==> src/rtl/ripple_carry_adder_4_pkg.sv <==
// Shared definitions for the registered ripple-carry adder/subtractor.
//   WIDTH_DEFAULT : default operand width (result is WIDTH+1 bits)
//   CTRL_ADD/SUB  : encodings of the mode control bit
package ripple_carry_adder_4_pkg;

  localparam int WIDTH_DEFAULT = 4;

  localparam logic CTRL_ADD = 1'b0;
  localparam logic CTRL_SUB = 1'b1;

endpackage

==> src/rtl/ripple_carry_adder_4_full_adder.sv <==
// Single-bit full adder, purely combinational. One stage of the carry chain.
//   a, b : operand bits
//   cin  : carry from the previous stage
//   s    : sum bit
//   cout : carry into the next stage
module full_adder (
  input  logic a,
  input  logic b,
  input  logic cin,
  output logic s,
  output logic cout
);

  logic p;

  // p is the propagate term; the carry-out is generate OR propagate-with-carry.
  assign p    = a ^ b;
  assign s    = p ^ cin;
  assign cout = (a & b) | (cin & p);

endmodule

==> src/rtl/ripple_carry_adder_4.sv <==
// Registered ripple-carry adder/subtractor.
// In subtract mode B is inverted and the carry-in is forced to 1, so the
// same chain computes A + ~B + 1 = A - B. The carry-out then means
// "no borrow" (A >= B); it is not a sign bit.
//   clk  : rising-edge clock
//   rst  : synchronous active-high reset, clears S
//   A, B : operands
//   CTRL : CTRL_ADD (A+B) or CTRL_SUB (A-B)
//   S    : registered {carry-out, sum}, valid one cycle after the inputs
module ripple_carry_adder_4
  import ripple_carry_adder_4_pkg::*;
#(
  parameter int WIDTH = WIDTH_DEFAULT
) (
  input  logic             clk,
  input  logic             rst,
  input  logic [WIDTH-1:0] A,
  input  logic [WIDTH-1:0] B,
  input  logic             CTRL,
  output logic [WIDTH:0]   S
);

  logic             sub_mode;
  logic [WIDTH-1:0] bx;
  logic [WIDTH:0]   c;
  logic [WIDTH-1:0] sum;

  assign sub_mode = (CTRL == CTRL_SUB);
  assign bx       = B ^ {WIDTH{sub_mode}};
  assign c[0]     = sub_mode;

  for (genvar i = 0; i < WIDTH; i++) begin : g_stage
    full_adder u_fa (
      .a    (A[i]),
      .b    (bx[i]),
      .cin  (c[i]),
      .s    (sum[i]),
      .cout (c[i+1])
    );
  end

  always_ff @(posedge clk) begin
    if (rst) begin
      S <= '0;
    end else begin
      S <= {c[WIDTH], sum};
    end
  end

endmodule

==> config.mk <==
export PLATFORM = ihp-sg13g2
export DESIGN_NAME = ripple_carry_adder_4
export DESIGN_NICKNAME = d
export VERILOG_FILES = /design/src/rtl/ripple_carry_adder_4_pkg.sv /design/src/rtl/ripple_carry_adder_4_full_adder.sv /design/src/rtl/ripple_carry_adder_4.sv
export SDC_FILE = /design/constraint.sdc
export NUM_CORES = 1
export LEC_CHECK = 0
export BUFFER_PORTS_ARGS = -buffer_cell sg13g2_buf_4
export CAP_MARGIN = 10
export CORE_AREA = 20 20 83 86
export CTS_CLUSTER_SIZE = 7
export DETAILED_ROUTE_END_ITERATION = 10
export DIE_AREA = 0 0 103 106
export PLACE_DENSITY_LB_ADDON = 0.15
export SLEW_MARGIN = 40
export SYNTH_ARGS = -nofsm -noshare
export SYNTH_HDL_FRONTEND = slang
export SYNTH_SLANG_ARGS = --single-unit
==> constraint.sdc <==
create_clock -name clk -period 1.5 [get_ports clk]
set_input_delay 0.075 -clock clk [delete_from_list [all_inputs] [get_ports clk]]
set_output_delay 0.075 -clock clk [all_outputs]
set_load 0.03 [all_outputs]
==> ihp-sg13g2_excerpts/config.mk <==
# Excerpt of ihp-sg13g2/config.mk
# A value set with ?= is a default, which the design's own settings replace.
export DONT_USE_CELLS += \
sg13g2_lgcp_1 \
sg13g2_sighold \
sg13g2_slgcp_1 \
sg13g2_dfrbp_2
export CORE_MARGIN ?= 17.5
export PLACE_DENSITY ?= 0.65
export MIN_ROUTING_LAYER    ?= Metal2
export MAX_ROUTING_LAYER    ?= Metal5
==> ihp-sg13g2_excerpts/tech.lef <==
# Excerpt of ihp-sg13g2/lef/sg13g2_tech.lef
LAYER Metal2
  TYPE ROUTING ;
  DIRECTION VERTICAL ;
  PITCH 0.48 ;
  WIDTH 0.20 ;
END Metal2
LAYER Metal3
  TYPE ROUTING ;
  DIRECTION HORIZONTAL ;
  PITCH 0.42 ;
  WIDTH 0.20 ;
END Metal3
LAYER Metal4
  TYPE ROUTING ;
  DIRECTION VERTICAL ;
  PITCH 0.48 ;
  WIDTH 0.20 ;
END Metal4
LAYER Metal5
  TYPE ROUTING ;
  DIRECTION HORIZONTAL ;
  PITCH 0.42 ;
  WIDTH 0.20 ;
END Metal5
# Excerpt of ihp-sg13g2/lef/sg13g2_stdcell.lef
SITE CoreSite
  CLASS CORE ;
  SIZE 0.48 BY 3.78 ;
END CoreSite
==> ihp-sg13g2_excerpts/setRC.tcl <==
# Excerpt of ihp-sg13g2/setRC.tcl
# kohm/um and pF/um, for estimates until the routed wires are extracted.
set_layer_rc -layer Metal2 -resistance 2.53519E-03 -capacitance 1.69121E-04
set_layer_rc -layer Metal3 -resistance 1.54329E-03 -capacitance 1.82832E-04
set_layer_rc -layer Metal4 -resistance 6.31424E-04 -capacitance 1.66454E-04
set_layer_rc -layer Metal5 -resistance 6.84051E-04 -capacitance 8.57431E-05
set_wire_rc -signal -resistance 2.07259E-03 -capacitance 1.73072E-04
set_wire_rc -clock -resistance 2.48603E-03 -capacitance 1.44812E-04
==> ihp-sg13g2_excerpts/cells.lib <==
/* An excerpt, not the whole library; the values are those that the flow read. Cells: for some kinds
   of gate, the type with the most instances after synthesis of run 1. It also covers part of the
   worst setup path after layout of run 1. Some of that path's arcs have their delay table, with
   only the index points near the path's slews and loads. Where several tables fit an arc's edges,
   the slowest sets its delay; tables that set no delay on this path are left out. The other tables
   are samples, cut to their first index points. Everything else is left out. */
/* ihp-sg13g2/lib/sg13g2_stdcell_typ_1p20V_25C.lib */
library (sg13g2_stdcell_typ_1p20V_25C) {
  delay_model : table_lookup;
  capacitive_load_unit (1,pf);
  leakage_power_unit : "1pW";
  time_unit : "1ns";
  voltage_unit : "1V";
  input_threshold_pct_fall : 50;
  input_threshold_pct_rise : 50;
  nom_temperature : 25;
  nom_voltage : 1.2;
  output_threshold_pct_fall : 50;
  output_threshold_pct_rise : 50;
  slew_lower_threshold_pct_fall : 20;
  slew_lower_threshold_pct_rise : 20;
  slew_upper_threshold_pct_fall : 80;
  slew_upper_threshold_pct_rise : 80;
  operating_conditions (sg13g2_stdcell_typ_1p20V_25C) {
    process : 1;
    temperature : 25;
    voltage : 1.2;
  }
  power_lut_template (POWER_7x7ds1) {
    variable_1 : input_transition_time;
    variable_2 : total_output_net_capacitance;
  }
  lu_table_template (TIMING_DELAY_7x7ds1) {
    variable_1 : input_net_transition;
    variable_2 : total_output_net_capacitance;
  }
  power_lut_template (passive_POWER_7x1ds1) {
    variable_1 : input_transition_time;
  }
  cell (sg13g2_a21oi_2) {
    area : 14.5152;
    pin (Y) {
      direction : "output";
      function : "!((A1*A2)+B1)";
      timing () {
        related_pin : "A2";
        timing_sense : negative_unate;
        timing_type : combinational;
        cell_fall (TIMING_DELAY_7x7ds1) {
          index_1 ("0.0186, 0.0966");
          index_2 ("0.001, 0.0468, 0.078");
          values ( \
            "0.0407251, 0.137925, 0.202065", \
            "0.0687005, 0.175312, 0.239961" \
          );
        }
      }
    }
    pin (A1) {
      direction : "input";
      capacitance : 0.00581304;
      rise_capacitance : 0.00575811;
      fall_capacitance : 0.00586796;
    }
    pin (A2) {
      direction : "input";
      capacitance : 0.00608028;
      rise_capacitance : 0.00617136;
      fall_capacitance : 0.0059892;
    }
    pin (B1) {
      direction : "input";
      capacitance : 0.00564011;
      rise_capacitance : 0.00578165;
      fall_capacitance : 0.00549856;
    }
  }
  cell (sg13g2_buf_4) {
    area : 14.5152;
    pin (X) {
      direction : "output";
      function : "A";
      timing () {
        related_pin : "A";
        timing_sense : positive_unate;
        timing_type : combinational;
        cell_rise (TIMING_DELAY_7x7ds1) {
          index_1 ("0.0186, 0.0966, 0.174");
          index_2 ("0.001, 0.0936, 0.156");
          values ( \
            "0.0708627, 0.146472, 0.190494", \
            "0.112562, 0.189354, 0.233147", \
            "0.142069, 0.221334, 0.264958" \
          );
        }
      }
    }
    pin (A) {
      direction : "input";
      capacitance : 0.00370215;
      rise_capacitance : 0.0038592;
      fall_capacitance : 0.00354511;
    }
  }
  cell (sg13g2_dfrbpq_1) {
    area : 48.9888;
    cell_leakage_power : 510.516;
    pin (Q) {
      direction : "output";
      function : "IQ";
    }
    pin (CLK) {
      direction : "input";
      capacitance : 0.00276968;
      rise_capacitance : 0.00296935;
      fall_capacitance : 0.00253673;
      internal_power () {
        rise_power (passive_POWER_7x1ds1) {
          index_1 ("0.0186, 0.0966");
          values ( \
            "0.0110468, 0.0106605" \
          );
        }
      }
    }
    pin (D) {
      direction : "input";
      capacitance : 0.00141962;
      rise_capacitance : 0.00140953;
      fall_capacitance : 0.00142972;
    }
    pin (RESET_B) {
      direction : "input";
      capacitance : 0.00508666;
      rise_capacitance : 0.00509659;
      fall_capacitance : 0.00507838;
    }
    ff (IQ,IQN) {
      clear : "RESET_B'";
      clocked_on : "CLK";
      next_state : "D";
    }
  }
  cell (sg13g2_nand2b_1) {
    area : 9.072;
    pin (Y) {
      direction : "output";
      function : "!(!A_N*B)";
      timing () {
        related_pin : "A_N";
        timing_sense : positive_unate;
        timing_type : combinational;
        cell_rise (TIMING_DELAY_7x7ds1) {
          index_1 ("0.0186, 0.0966");
          index_2 ("0.001, 0.0234, 0.039");
          values ( \
            "0.0520899, 0.117563, 0.161084", \
            "0.0854411, 0.151485, 0.195193" \
          );
        }
      }
    }
    pin (A_N) {
      direction : "input";
      capacitance : 0.00224218;
      rise_capacitance : 0.0022721;
      fall_capacitance : 0.00221226;
    }
    pin (B) {
      direction : "input";
      capacitance : 0.00302537;
      rise_capacitance : 0.00314371;
      fall_capacitance : 0.00290704;
    }
  }
  cell (sg13g2_nor4_1) {
    area : 10.8864;
    pin (Y) {
      direction : "output";
      function : "!(A+B+C+D)";
      timing () {
        related_pin : "B";
        timing_sense : negative_unate;
        timing_type : combinational;
        cell_rise (TIMING_DELAY_7x7ds1) {
          index_1 ("0.0186, 0.0966, 0.174");
          index_2 ("0.001, 0.0234, 0.039");
          values ( \
            "0.110973, 0.377816, 0.561058", \
            "0.136035, 0.404107, 0.587948", \
            "0.152795, 0.425111, 0.609337" \
          );
        }
      }
    }
    pin (A) {
      direction : "input";
      capacitance : 0.00298675;
      rise_capacitance : 0.0029524;
      fall_capacitance : 0.00302109;
    }
    pin (B) {
      direction : "input";
      capacitance : 0.003003;
      rise_capacitance : 0.00299387;
      fall_capacitance : 0.00301212;
    }
    pin (C) {
      direction : "input";
      capacitance : 0.00297233;
      rise_capacitance : 0.00298617;
      fall_capacitance : 0.00295848;
    }
    pin (D) {
      direction : "input";
      capacitance : 0.00283259;
      rise_capacitance : 0.00292446;
      fall_capacitance : 0.00274073;
    }
  }
  cell (sg13g2_nor4_2) {
    area : 21.7728;
    pin (Y) {
      direction : "output";
      function : "!(A+B+C+D)";
      timing () {
        related_pin : "B";
        timing_sense : negative_unate;
        timing_type : combinational;
        cell_fall (TIMING_DELAY_7x7ds1) {
          index_1 ("0.0966, 0.174");
          index_2 ("0.001, 0.0468");
          values ( \
            "0.0602531, 0.130685", \
            "0.0791979, 0.167678" \
          );
        }
      }
    }
    pin (A) {
      direction : "input";
      capacitance : 0.00575888;
      rise_capacitance : 0.00569235;
      fall_capacitance : 0.0058254;
    }
    pin (B) {
      direction : "input";
      capacitance : 0.00571716;
      rise_capacitance : 0.00569981;
      fall_capacitance : 0.0057345;
    }
    pin (C) {
      direction : "input";
      capacitance : 0.00567206;
      rise_capacitance : 0.00570015;
      fall_capacitance : 0.00564397;
    }
    pin (D) {
      direction : "input";
      capacitance : 0.00553397;
      rise_capacitance : 0.00571868;
      fall_capacitance : 0.00534926;
    }
  }
  cell (sg13g2_o21ai_1) {
    area : 9.072;
    cell_leakage_power : 126.64;
    pin (Y) {
      direction : "output";
      function : "!((A1+A2)*B1)";
      timing () {
        related_pin : "B1";
        timing_sense : negative_unate;
        timing_type : combinational;
        when : "(!A1 * A2)";
        cell_rise (TIMING_DELAY_7x7ds1) {
          index_1 ("0.0186, 0.0966");
          index_2 ("0.001, 0.0234, 0.039");
          values ( \
            "0.0262113, 0.103863, 0.156151", \
            "0.049992, 0.147256, 0.200681" \
          );
        }
      }
    }
    pin (A1) {
      direction : "input";
      capacitance : 0.00337155;
      rise_capacitance : 0.00346418;
      fall_capacitance : 0.00327892;
    }
    pin (A2) {
      direction : "input";
      capacitance : 0.0033406;
      rise_capacitance : 0.00352754;
      fall_capacitance : 0.00315366;
    }
    pin (B1) {
      direction : "input";
      capacitance : 0.00320963;
      rise_capacitance : 0.00329962;
      fall_capacitance : 0.00311964;
    }
  }
  cell (sg13g2_or4_1) {
    area : 14.5152;
    pin (X) {
      direction : "output";
      function : "(A+B+C+D)";
      timing () {
        related_pin : "B";
        timing_sense : positive_unate;
        timing_type : combinational;
        cell_fall (TIMING_DELAY_7x7ds1) {
          index_1 ("0.0186, 0.0966, 0.174");
          index_2 ("0.001, 0.0234, 0.039");
          values ( \
            "0.181325, 0.268258, 0.309495", \
            "0.207851, 0.294941, 0.336359", \
            "0.227657, 0.315357, 0.35701" \
          );
        }
      }
    }
    pin (A) {
      direction : "input";
      capacitance : 0.00258785;
      rise_capacitance : 0.00260102;
      fall_capacitance : 0.00257468;
    }
    pin (B) {
      direction : "input";
      capacitance : 0.00249715;
      rise_capacitance : 0.00253225;
      fall_capacitance : 0.00246206;
    }
    pin (C) {
      direction : "input";
      capacitance : 0.00246439;
      rise_capacitance : 0.00251537;
      fall_capacitance : 0.00241342;
    }
    pin (D) {
      direction : "input";
      capacitance : 0.00238229;
      rise_capacitance : 0.00248657;
      fall_capacitance : 0.00227801;
    }
  }
  cell (sg13g2_xnor2_1) {
    area : 14.5152;
    cell_leakage_power : 194.767;
    pin (Y) {
      direction : "output";
      function : "!(A^B)";
      internal_power () {
        related_pin : "B";
        rise_power (POWER_7x7ds1) {
          index_1 ("0.0186, 0.0966");
          index_2 ("0.001, 0.0234, 0.039");
          values ( \
            "0.00795466, 0.0079216, 0.00774113", \
            "0.00761747, 0.00777512, 0.00773681" \
          );
        }
      }
    }
    pin (A) {
      direction : "input";
      capacitance : 0.00562179;
      rise_capacitance : 0.00565498;
      fall_capacitance : 0.0055886;
    }
    pin (B) {
      direction : "input";
      capacitance : 0.00508831;
      rise_capacitance : 0.00510961;
      fall_capacitance : 0.00506701;
    }
  }
}
# After elaboration in Yosys (flattened, before gate mapping)
# Index checks and enable logic that the tools add are counted.
dict set report word_totals {
  register_bits 5
  mem_count 0
  romBits 0
  out_inout_bits 5
  in_bits 11
  latch_bits 0
  word_cells 22
  ramBits 0
}
dict set report op_classes {
  n_div 0
  reduce_logical 0
  mux 0
  bitwise 21
  n_eq_ne 0
  order_cmp 0
  shifts 0
  mul 0
  n_addsub 0
}
# op count
set op_table {}
lappend op_table {{AND 1 bit} 8}
lappend op_table {{bitwise XOR 1 bit} 8}
lappend op_table {{bitwise OR 1 bit} 4}
lappend op_table {{bitwise XOR 4 bit} 1}

# Depth between registers and ports, before layout
# Gate-level depths: netlist of run 1.
dict set report logic_depth {
  word_depth 10
  ltp_mapped 7
  depth_no_buf 6
}

# Hierarchy
# From an unflattened synthesis of run 1, not the netlist that was laid out.
dict set report hier_totals {
  hier_cells 35
  hier_area_um2 566.1
}
# module area_each_um2 n_inst cells_each seq_area_each_um2
set modules_own_cells {}
lappend modules_own_cells {ripple_carry_adder_4 355.6 1 15 244.9}
lappend modules_own_cells {full_adder 52.6 4 5 0.0}

# Worst setup path before layout of run 1
# Ideal clock, no wire load.
dict set report synth_timing {
  path_type {in2reg}
  from {input CTRL}
  to {register S[3]}
  setup_slack_ps 585
  n_path_buf 1
  setup_ps 127
  t_arrival_ps 788
  cell_stages 7
  required_ps 1373
  path_cell_list {buf_8 > or2_2 > a21oi_2 > nor4_1 > nor4_2 > or4_1 > o21ai_1}
}
dict set report synth_between {
  elab_chain_len 9
  word_cells_on_any_way 15
  cone_classes {bitwise: 15}
}
# element line
set synth_rtl {}
lappend synth_rtl {{start, declared} ripple_carry_adder_4.sv:19} ;# input logic CTRL,
lappend synth_rtl {{bitwise XOR 4 bit} ripple_carry_adder_4.sv:29} ;# assign bx = B ^ {WIDTH{sub_mode}};
lappend synth_rtl {{bitwise XOR 1 bit} ripple_carry_adder_4_full_adder.sv:17} ;# assign p = a ^ b;
lappend synth_rtl {{AND 1 bit} ripple_carry_adder_4_full_adder.sv:19} ;# assign cout = (a & b) | (cin & p);
lappend synth_rtl {{bitwise OR 1 bit} ripple_carry_adder_4_full_adder.sv:19}
lappend synth_rtl {{AND 1 bit} ripple_carry_adder_4_full_adder.sv:19}
lappend synth_rtl {{bitwise OR 1 bit} ripple_carry_adder_4_full_adder.sv:19}
lappend synth_rtl {{AND 1 bit} ripple_carry_adder_4_full_adder.sv:19}
lappend synth_rtl {{bitwise OR 1 bit} ripple_carry_adder_4_full_adder.sv:19}
lappend synth_rtl {{bitwise XOR 1 bit (*)} ripple_carry_adder_4_full_adder.sv:18} ;# assign s = p ^ cin;
lappend synth_rtl {{end signal, assigned} ripple_carry_adder_4.sv:46} ;# S <= {c[WIDTH], sum};
lappend synth_rtl {{end, declared} ripple_carry_adder_4.sv:20} ;# output logic [WIDTH:0] S
# Mark *: on every way between the ends. The rest lies on a longest branch, timed or not.
# A chain may end at the register's enable or synchronous reset.

# Worst setup path after layout of run 1
dict set report layout_timing {
  from {input A[0]}
  to {register S[3]}
}
dict set report layout_between {
  elab_chain_len 8
  word_cells_on_any_way 9
  cone_classes {bitwise: 9}
}
# element line
set layout_rtl {}
lappend layout_rtl {{start, declared} ripple_carry_adder_4.sv:17} ;# input logic [WIDTH-1:0] A,
lappend layout_rtl {{bitwise XOR 1 bit} ripple_carry_adder_4_full_adder.sv:17}
lappend layout_rtl {{AND 1 bit} ripple_carry_adder_4_full_adder.sv:19}
lappend layout_rtl {{bitwise OR 1 bit (*)} ripple_carry_adder_4_full_adder.sv:19}
lappend layout_rtl {{AND 1 bit (*)} ripple_carry_adder_4_full_adder.sv:19}
lappend layout_rtl {{bitwise OR 1 bit (*)} ripple_carry_adder_4_full_adder.sv:19}
lappend layout_rtl {{AND 1 bit (*)} ripple_carry_adder_4_full_adder.sv:19}
lappend layout_rtl {{bitwise OR 1 bit (*)} ripple_carry_adder_4_full_adder.sv:19}
lappend layout_rtl {{bitwise XOR 1 bit (*)} ripple_carry_adder_4_full_adder.sv:18}
# Marks and branches as above.

# Cells and area after synthesis of run 1, for the excerpt's cell types
# cell_type count total_area_um2
set synth_cell_usage {}
lappend synth_cell_usage {o21ai_1 6 54.4}
lappend synth_cell_usage {dfrbpq_1 5 244.9}
lappend synth_cell_usage {xnor2_1 5 72.6}
lappend synth_cell_usage {nand2b_1 4 36.3}
lappend synth_cell_usage {a21oi_2 2 29.0}
lappend synth_cell_usage {nor4_1 2 21.8}
lappend synth_cell_usage {nor4_2 1 21.8}
lappend synth_cell_usage {or4_1 1 14.5}
lappend synth_cell_usage {{other types (15)} 30 295.7}
lappend synth_cell_usage {{all cells} 56 791.0}

# Worst setup path after layout of run 1, arc by arc
# Extracted parasitics: loads include the wires, and delays are computed at the effective capacitance, not at the whole load.
dict set report layout_path_start {
  path_type {in2reg}
  input_arrival_ns 0.0750
}
# cell_type arc edge_in_out wire_delay_in_ns input_transition_ns load_cap_pF cell_delay_ns
set layout_arcs {}
lappend layout_arcs {buf_4 {A to X} {rise to rise} 0.0001 0.0001 0.0255 0.0808}
lappend layout_arcs {nand2b_1 {A_N to Y} {rise to rise} 0.0003 0.0402 0.0115 0.0922}
lappend layout_arcs {a21oi_2 {A2 to Y} {rise to fall} 0.0001 0.0601 0.0239 0.1066}
lappend layout_arcs {nor4_1 {B to Y} {fall to rise} 0.0003 0.0873 0.0068 0.2026}
lappend layout_arcs {nor4_2 {B to Y} {rise to fall} 0.0001 0.1734 0.0079 0.0923}
lappend layout_arcs {or4_1 {B to X} {fall to fall} 0.0001 0.0582 0.0035 0.2046}
lappend layout_arcs {o21ai_1 {B1 to Y} {fall to rise} 0.0000 0.0431 0.0020 0.0375}
dict set report layout_path_end {
  t_arrival_ns 0.8925
  required_ns 1.5133
  setup_slack_ns 0.6208
}

==> metrics.yaml, run 1 <==
status: "completed"
rsz0062_at_grt: "no"
timing.final.crit_share_pct: 58.6
largest_reg_flops: 5
dp_hpwl_mm: 1.23
vias: 406
die_area_um2: 10900
first_iter_violations: 20
drv_fanout: 0
netlist_instances: 56
gr-usage-metal4_pct: 0
antenna_left: 0
place_congestion: 0.508
worstMarginPinSlew_ps: 179
grt_overflow_total: 0
p_per_area_nw_per_um2: 360
die_x_um: 103
metal2_usage_pct: 4.74
io-pin-count: 16
yosysMostFrequentCell: "o21ai_1"
synth_compound_area_share_pct: 19.0
drc_errors: 0
syn_avg_cell_area_um2: 14.1
crit_family: "simple AND/OR/NAND/NOR gates"
p_total_mw: 0.379
die_y_um: 106
cp-start-kind: "primary input"
path_clk_slew_ps: 30
max_stage_delay_ps: 200
cellLeakagePower_nw: 173
post_cts_resized: 0
crit_chain: "buf_4 -> nand2b_1 -> a21oi_2 -> nor4_1 -> nor4_2 -> or4_1 -> o21ai_1"
fillCellCount: 272
period_needed_ps: 879
synth_xor_area_share_pct: 14.7
worstSetupPathType: "in2reg"
nWellTaps: 0
drtPass1Iterations: 3
max-vdd-ir-drop_v: 0.000554
synth_area_leaders: "dfrbpq_1 (31%), xnor2_1 (9.2%), o21ai_1 (6.9%)"
post_drt_wl_per_cell_um: 18.3
arrival_ps: 890
synth-seq-area-share_pct: 31.0
yosysTopAreaCell: "dfrbpq_1"
cts_hold_buf: 0
cp_num_buf_inv: 1
synth_comb_area_leader: "simple AND/OR/NAND/NOR gates"
multi_input_area_um2: 494
cp-end-kind: "flip-flop"
cts_made_buffers: 3
grt_util_all_layers_pct: 2.01
antenna_found_initial: 0
setup_viol: 0
drive_above_1_share_pct: 29.1
slew-limit-headroom_pct: 92.9
via_per_inst: 5.14
worst_ep_required_time_ps: 1510
cts_setup_buffers: 0
regMostFlops: "S"
setup_slack_ps: 621
htreeDepth: 1
ys.flop_type: "dfrbpq_1"
syn_area_um2: 791
largestRegisters: "S (5)"
grt_use_metal3_pct: 3.49
area_delta_synth_final_pct: 33.3
synthSimpleGateAreaFrac_pct: 28.7
fp-row-count: 16
cts_tree: "built"
slew_viol_final: 0
ys_types: 23
ys.warnings.count: 1
hold_viol_final: 0
yosys_register_bits: 5
regArea_um2: 245
fin_setup_tns_ps: 0
grt_max_degree: 7
hp-class: "in2reg"
maxCapViolCount: 0
initial_core_util_pct: 21.0
dp_slack_ps: 481
fmax_mhz: 1140
grt_pass1_wl_mm: 2.28
core_area_um2: 3770
io_buffers: 15
clockBufferDepth: 2
synth_commonest_cells: "o21ai_1 (6), dfrbpq_1 (5), nand2_1 (5), nor2_1 (5), xnor2_1 (5)"
diodes: 0
clkSinkCount: 5
totalWireLength_mm: 1.44
utilization_pct: 27.9
crit_path_top_delay_cell: "nor4_1"
synthMuxAreaShare_pct: 0
finish.net_count: 91
cts_root_buf: "buf_2"
synth_top_area_share_pct: 31.0
busiest_layer: "Metal2"
worstPathMaxFanout: 5
grt_pass1_vias: 414
==> stage by stage <==
stage                     instances  hold WS, ps  area, um^2
after CTS                        79         76.5        1050
after global routing             79         74.8        1050
after global placement           75          222        1020
after detailed placement         75          225        1020
final                            79         76.1        1050
after floorplan                  60          128         820
==> metal layers <==
metal	up-vias	routed length [um]
Metal5	-	0
Metal4	0	0
Metal3	0	744
Metal2	169	698
Metal1	237	-
==> cell families (layout without fill, tap and decap cells) <==
family / after synthesis / in the layout
AND/OR/NAND/NOR: 23 / 23
AO/OA/AOI/OAI: 14 / 14
XOR/XNOR: 8 / 8
flip-flops: 5 / 5
buffers and inverters: 5 / 24
other: 1 / 5
==> cell type report <==
| class | count | area share, % |
|---|---|---|
| inverter | 4 | 2.07 |
| clock buffer | 3 | 2.58 |
| clock inverter | 1 | 0.516 |
| timing repair buffer | 16 | 21.3 |
| tie | 5 | 3.44 |
| multi-input combinational | 45 | 46.8 |
| sequential | 5 | 23.2 |
==> cell usage in the layout (no fill, tap or decap), drive strengths merged <==
master,synthesis,final
a21o,1,1
a21oi,4,4
a221oi,1,1
a22oi,2,2
and2,1,1
and4,1,1
buf,1,19
dfrbpq,5,5
inv,4,5
nand2,5,5
nand2b,4,4
nor2,5,5
nor2b,1,1
nor3,1,1
nor4,3,3
o21ai,6,6
or2,1,1
or4,1,1
tiehi,1,5
xnor2,5,5
xor2,3,3
==> final timing paths <==
path	from	endpoint	cells after the start
min	rst	S[0]	2
max	A[0]	S[3]	7
==> power breakdown <==
part | internal [mW] | switching, mW
Combinational | 0.0520 | 0.0548
Sequential | 0.198 | 0.00237
Clock | 0.0411 | 0.0306
No activity file was read; power rests on OpenSTA's default activity.
==> inputs of run 2 (changes only) <==
- ABC_AREA: unset -> 1
- clock period: 1.5 -> 0.8 ns (I/O delays scaled with it)
==> run 2 against run 1 <==
  * Critical path depth is 1 higher
  * Cell area shrank 18%
  * Clock power rose by 93%
  * Synthesized cell count fell by 30%
  * Worst setup slack lost 460 ps
  * Count of clock-buffer cells in the layout did not move
  * Sequential cell count did not move
  * Combinational power grew 68%
  * Die area is the same
==> metrics.yaml, run 2 <==
nWellTaps: 0
path_clk_slew_ps: 40
clkSinkCount: 5
htreeDepth: 1
initial_core_util_pct: 14.9
fp-row-count: 16
hold_viol_final: 0
grt_overflow_total: 0
arrival_ps: 660
cts_made_buffers: 3
synth_commonest_cells: "dfrbpq_1 (5), inv_1 (5), nand2_1 (4), nor2_1 (4)"
grt_util_all_layers_pct: 1.87
status: "completed"
final_cell_mix: "buf_4 (15), inv_1 (6), dfrbpq_1 (5), tiehi (5)"
layout_commonest_cell: "buf_4"
diodes: 0
via_per_inst: 4.05
pwr-share-clk_pct: 20.0
maxCapViolCount: 0
slew-limit-headroom_pct: 95.0
fmax_mhz: 1560
core_area_um2: 3770
antenna_left: 0
io_buffers: 15
largestRegisters: "S (5)"
yosysTopAreaCell: "dfrbpq_1"
finish.net_count: 77
totalWireLength_mm: 1.08
syn_avg_cell_area_um2: 14.4
timing.final.crit_share_pct: 79.9
largest_reg_flops: 5
grt_max_degree: 5
ys.warnings.count: 1
p_per_area_nw_per_um2: 805
setup_slack_ps: 161
max-vdd-ir-drop_v: 0.000590
period_needed_ps: 639
worstMarginPinSlew_ps: 125
yosys_register_bits: 5
combPwrFrac_pct: 25.9
post_cts_resized: 0
setup_viol: 0
slew_viol_final: 0
cellLeakagePower_nw: 183
ys_types: 14
fillCellCount: 288
vias: 263
drc_errors: 0
cp-end-kind: "flip-flop"
utilization_pct: 22.8
grt_pass1_wl_mm: 2.00
final_cells: 65
cts_setup_buffers: 0
die_area_um2: 10900
hold_slack_ps: 22.4
synth_area_leaders: "dfrbpq_1 (44%), xnor2_1 (7.8%), nor2b_2 (6.8%)"
ys.flop_type: "dfrbpq_1"
antenna_found_initial: 0
die_y_um: 106
synth-seq-area-share_pct: 43.7
drive_above_1_share_pct: 35.4
netlist_instances: 39
place_congestion: 0.472
drtPass1Iterations: 3
p_total_mw: 0.693
dp_slack_ps: 8.53
worst_ep_required_time_ps: 820
cts_root_buf: "buf_2"
first_iter_violations: 3
drv_fanout: 0
clockBufferDepth: 2
hp-class: "in2reg"
cts_tree: "built"
rsz0062_at_grt: "no"
worstSetupPathType: "in2reg"
post_drt_wl_per_cell_um: 16.6
grt_pass1_vias: 334
worstPathMaxFanout: 4
dp_hpwl_um: 955
cts_hold_buf: 0
place_inst: 61
die_x_um: 103
placedInstanceArea_um2: 829
cp-start-kind: "primary input"
area_delta_synth_final_pct: 53.7
swShare_pct: 21.4
fin_setup_tns_ps: 0
regMostFlops: "S"
io-pin-count: 16
syn_area_um2: 561
final_area_um2: 862
power_switching_mw: 0.148
synth_top_area_share_pct: 43.7
internal_power_mw: 0.545
seq_power_share_pct: 54.1
-- run 2: cell count changes in the layout (fill, tap and decap cells not counted), sizes merged, moves of 2 or more --
cell,before,now
xnor2,5,3
nor4,3,0
nand2b,4,2
o21ai,6,2
nor2b,1,6
buf,19,21
a22oi,2,0
inv,5,7
-- run 2: final timing paths --
| kind | startpoint | cells past startpoint | to | slack (ps) |
|---|---|---|---|---|
| worst max-delay path | CTRL | 8 | S[4] | 160 |
| worst min-delay path | rst | 2 | S[0] | 20 |
-- run 2: critical path, stage by stage --
cell and delay, ps:
buf_4 80, xnor2_1 100, xnor2_1 120, nor2b_2 140, nor2b_2 40, nor2b_2 60, nor2b_1 40, nor2b_1 50
-- run 2: final cells by class --
class                      count  area (um^2)  area share [%]
timing repair buffer          18          240            27.8
inverter                       6         34.5            4.00
clock inverter                 1         5.44           0.632
clock buffer                   3         27.2            3.16
tie                            5         36.3            4.21
sequential                     5          245            28.4
multi-input combinational     27          274            31.8
-- run 2: per-layer routing --
| metal | vias up | GRT usage, % | routed length, um |
|---|---|---|---|
| Metal2 | 96 | 5.43 | 682 |
| Metal3 | 0 | 2.50 | 394 |
| Metal5 | - | 0 | 0 |
| Metal1 | 167 | - | - |
| Metal4 | 0 | 0 | 0 |
-- run 2: logic make-up (layout without fill, tap and decap cells) --
kind of cell | count (synthesis) | after routing | synth area share [%]
other | 1 | 5 | 1.29
buffers and inverters | 6 | 28 | 6.15
XOR/XNOR | 5 | 5 | 12.9
AND/OR/NAND/NOR | 16 | 16 | 25.2
flip-flops | 5 | 5 | 43.7
AO/OA/AOI/OAI | 6 | 6 | 10.7
-- run 2: power by group through the flow --
stage / Sequential [mW] / Combinational [mW] / Clock (mW)
floorplan: 0.404 / 0.0770 / 0
global placement: 0.378 / 0.183 / 0
detailed placement: 0.378 / 0.182 / 0
CTS: 0.375 / 0.183 / 0.142
global route: 0.377 / 0.202 / 0.152
finish: 0.375 / 0.180 / 0.139
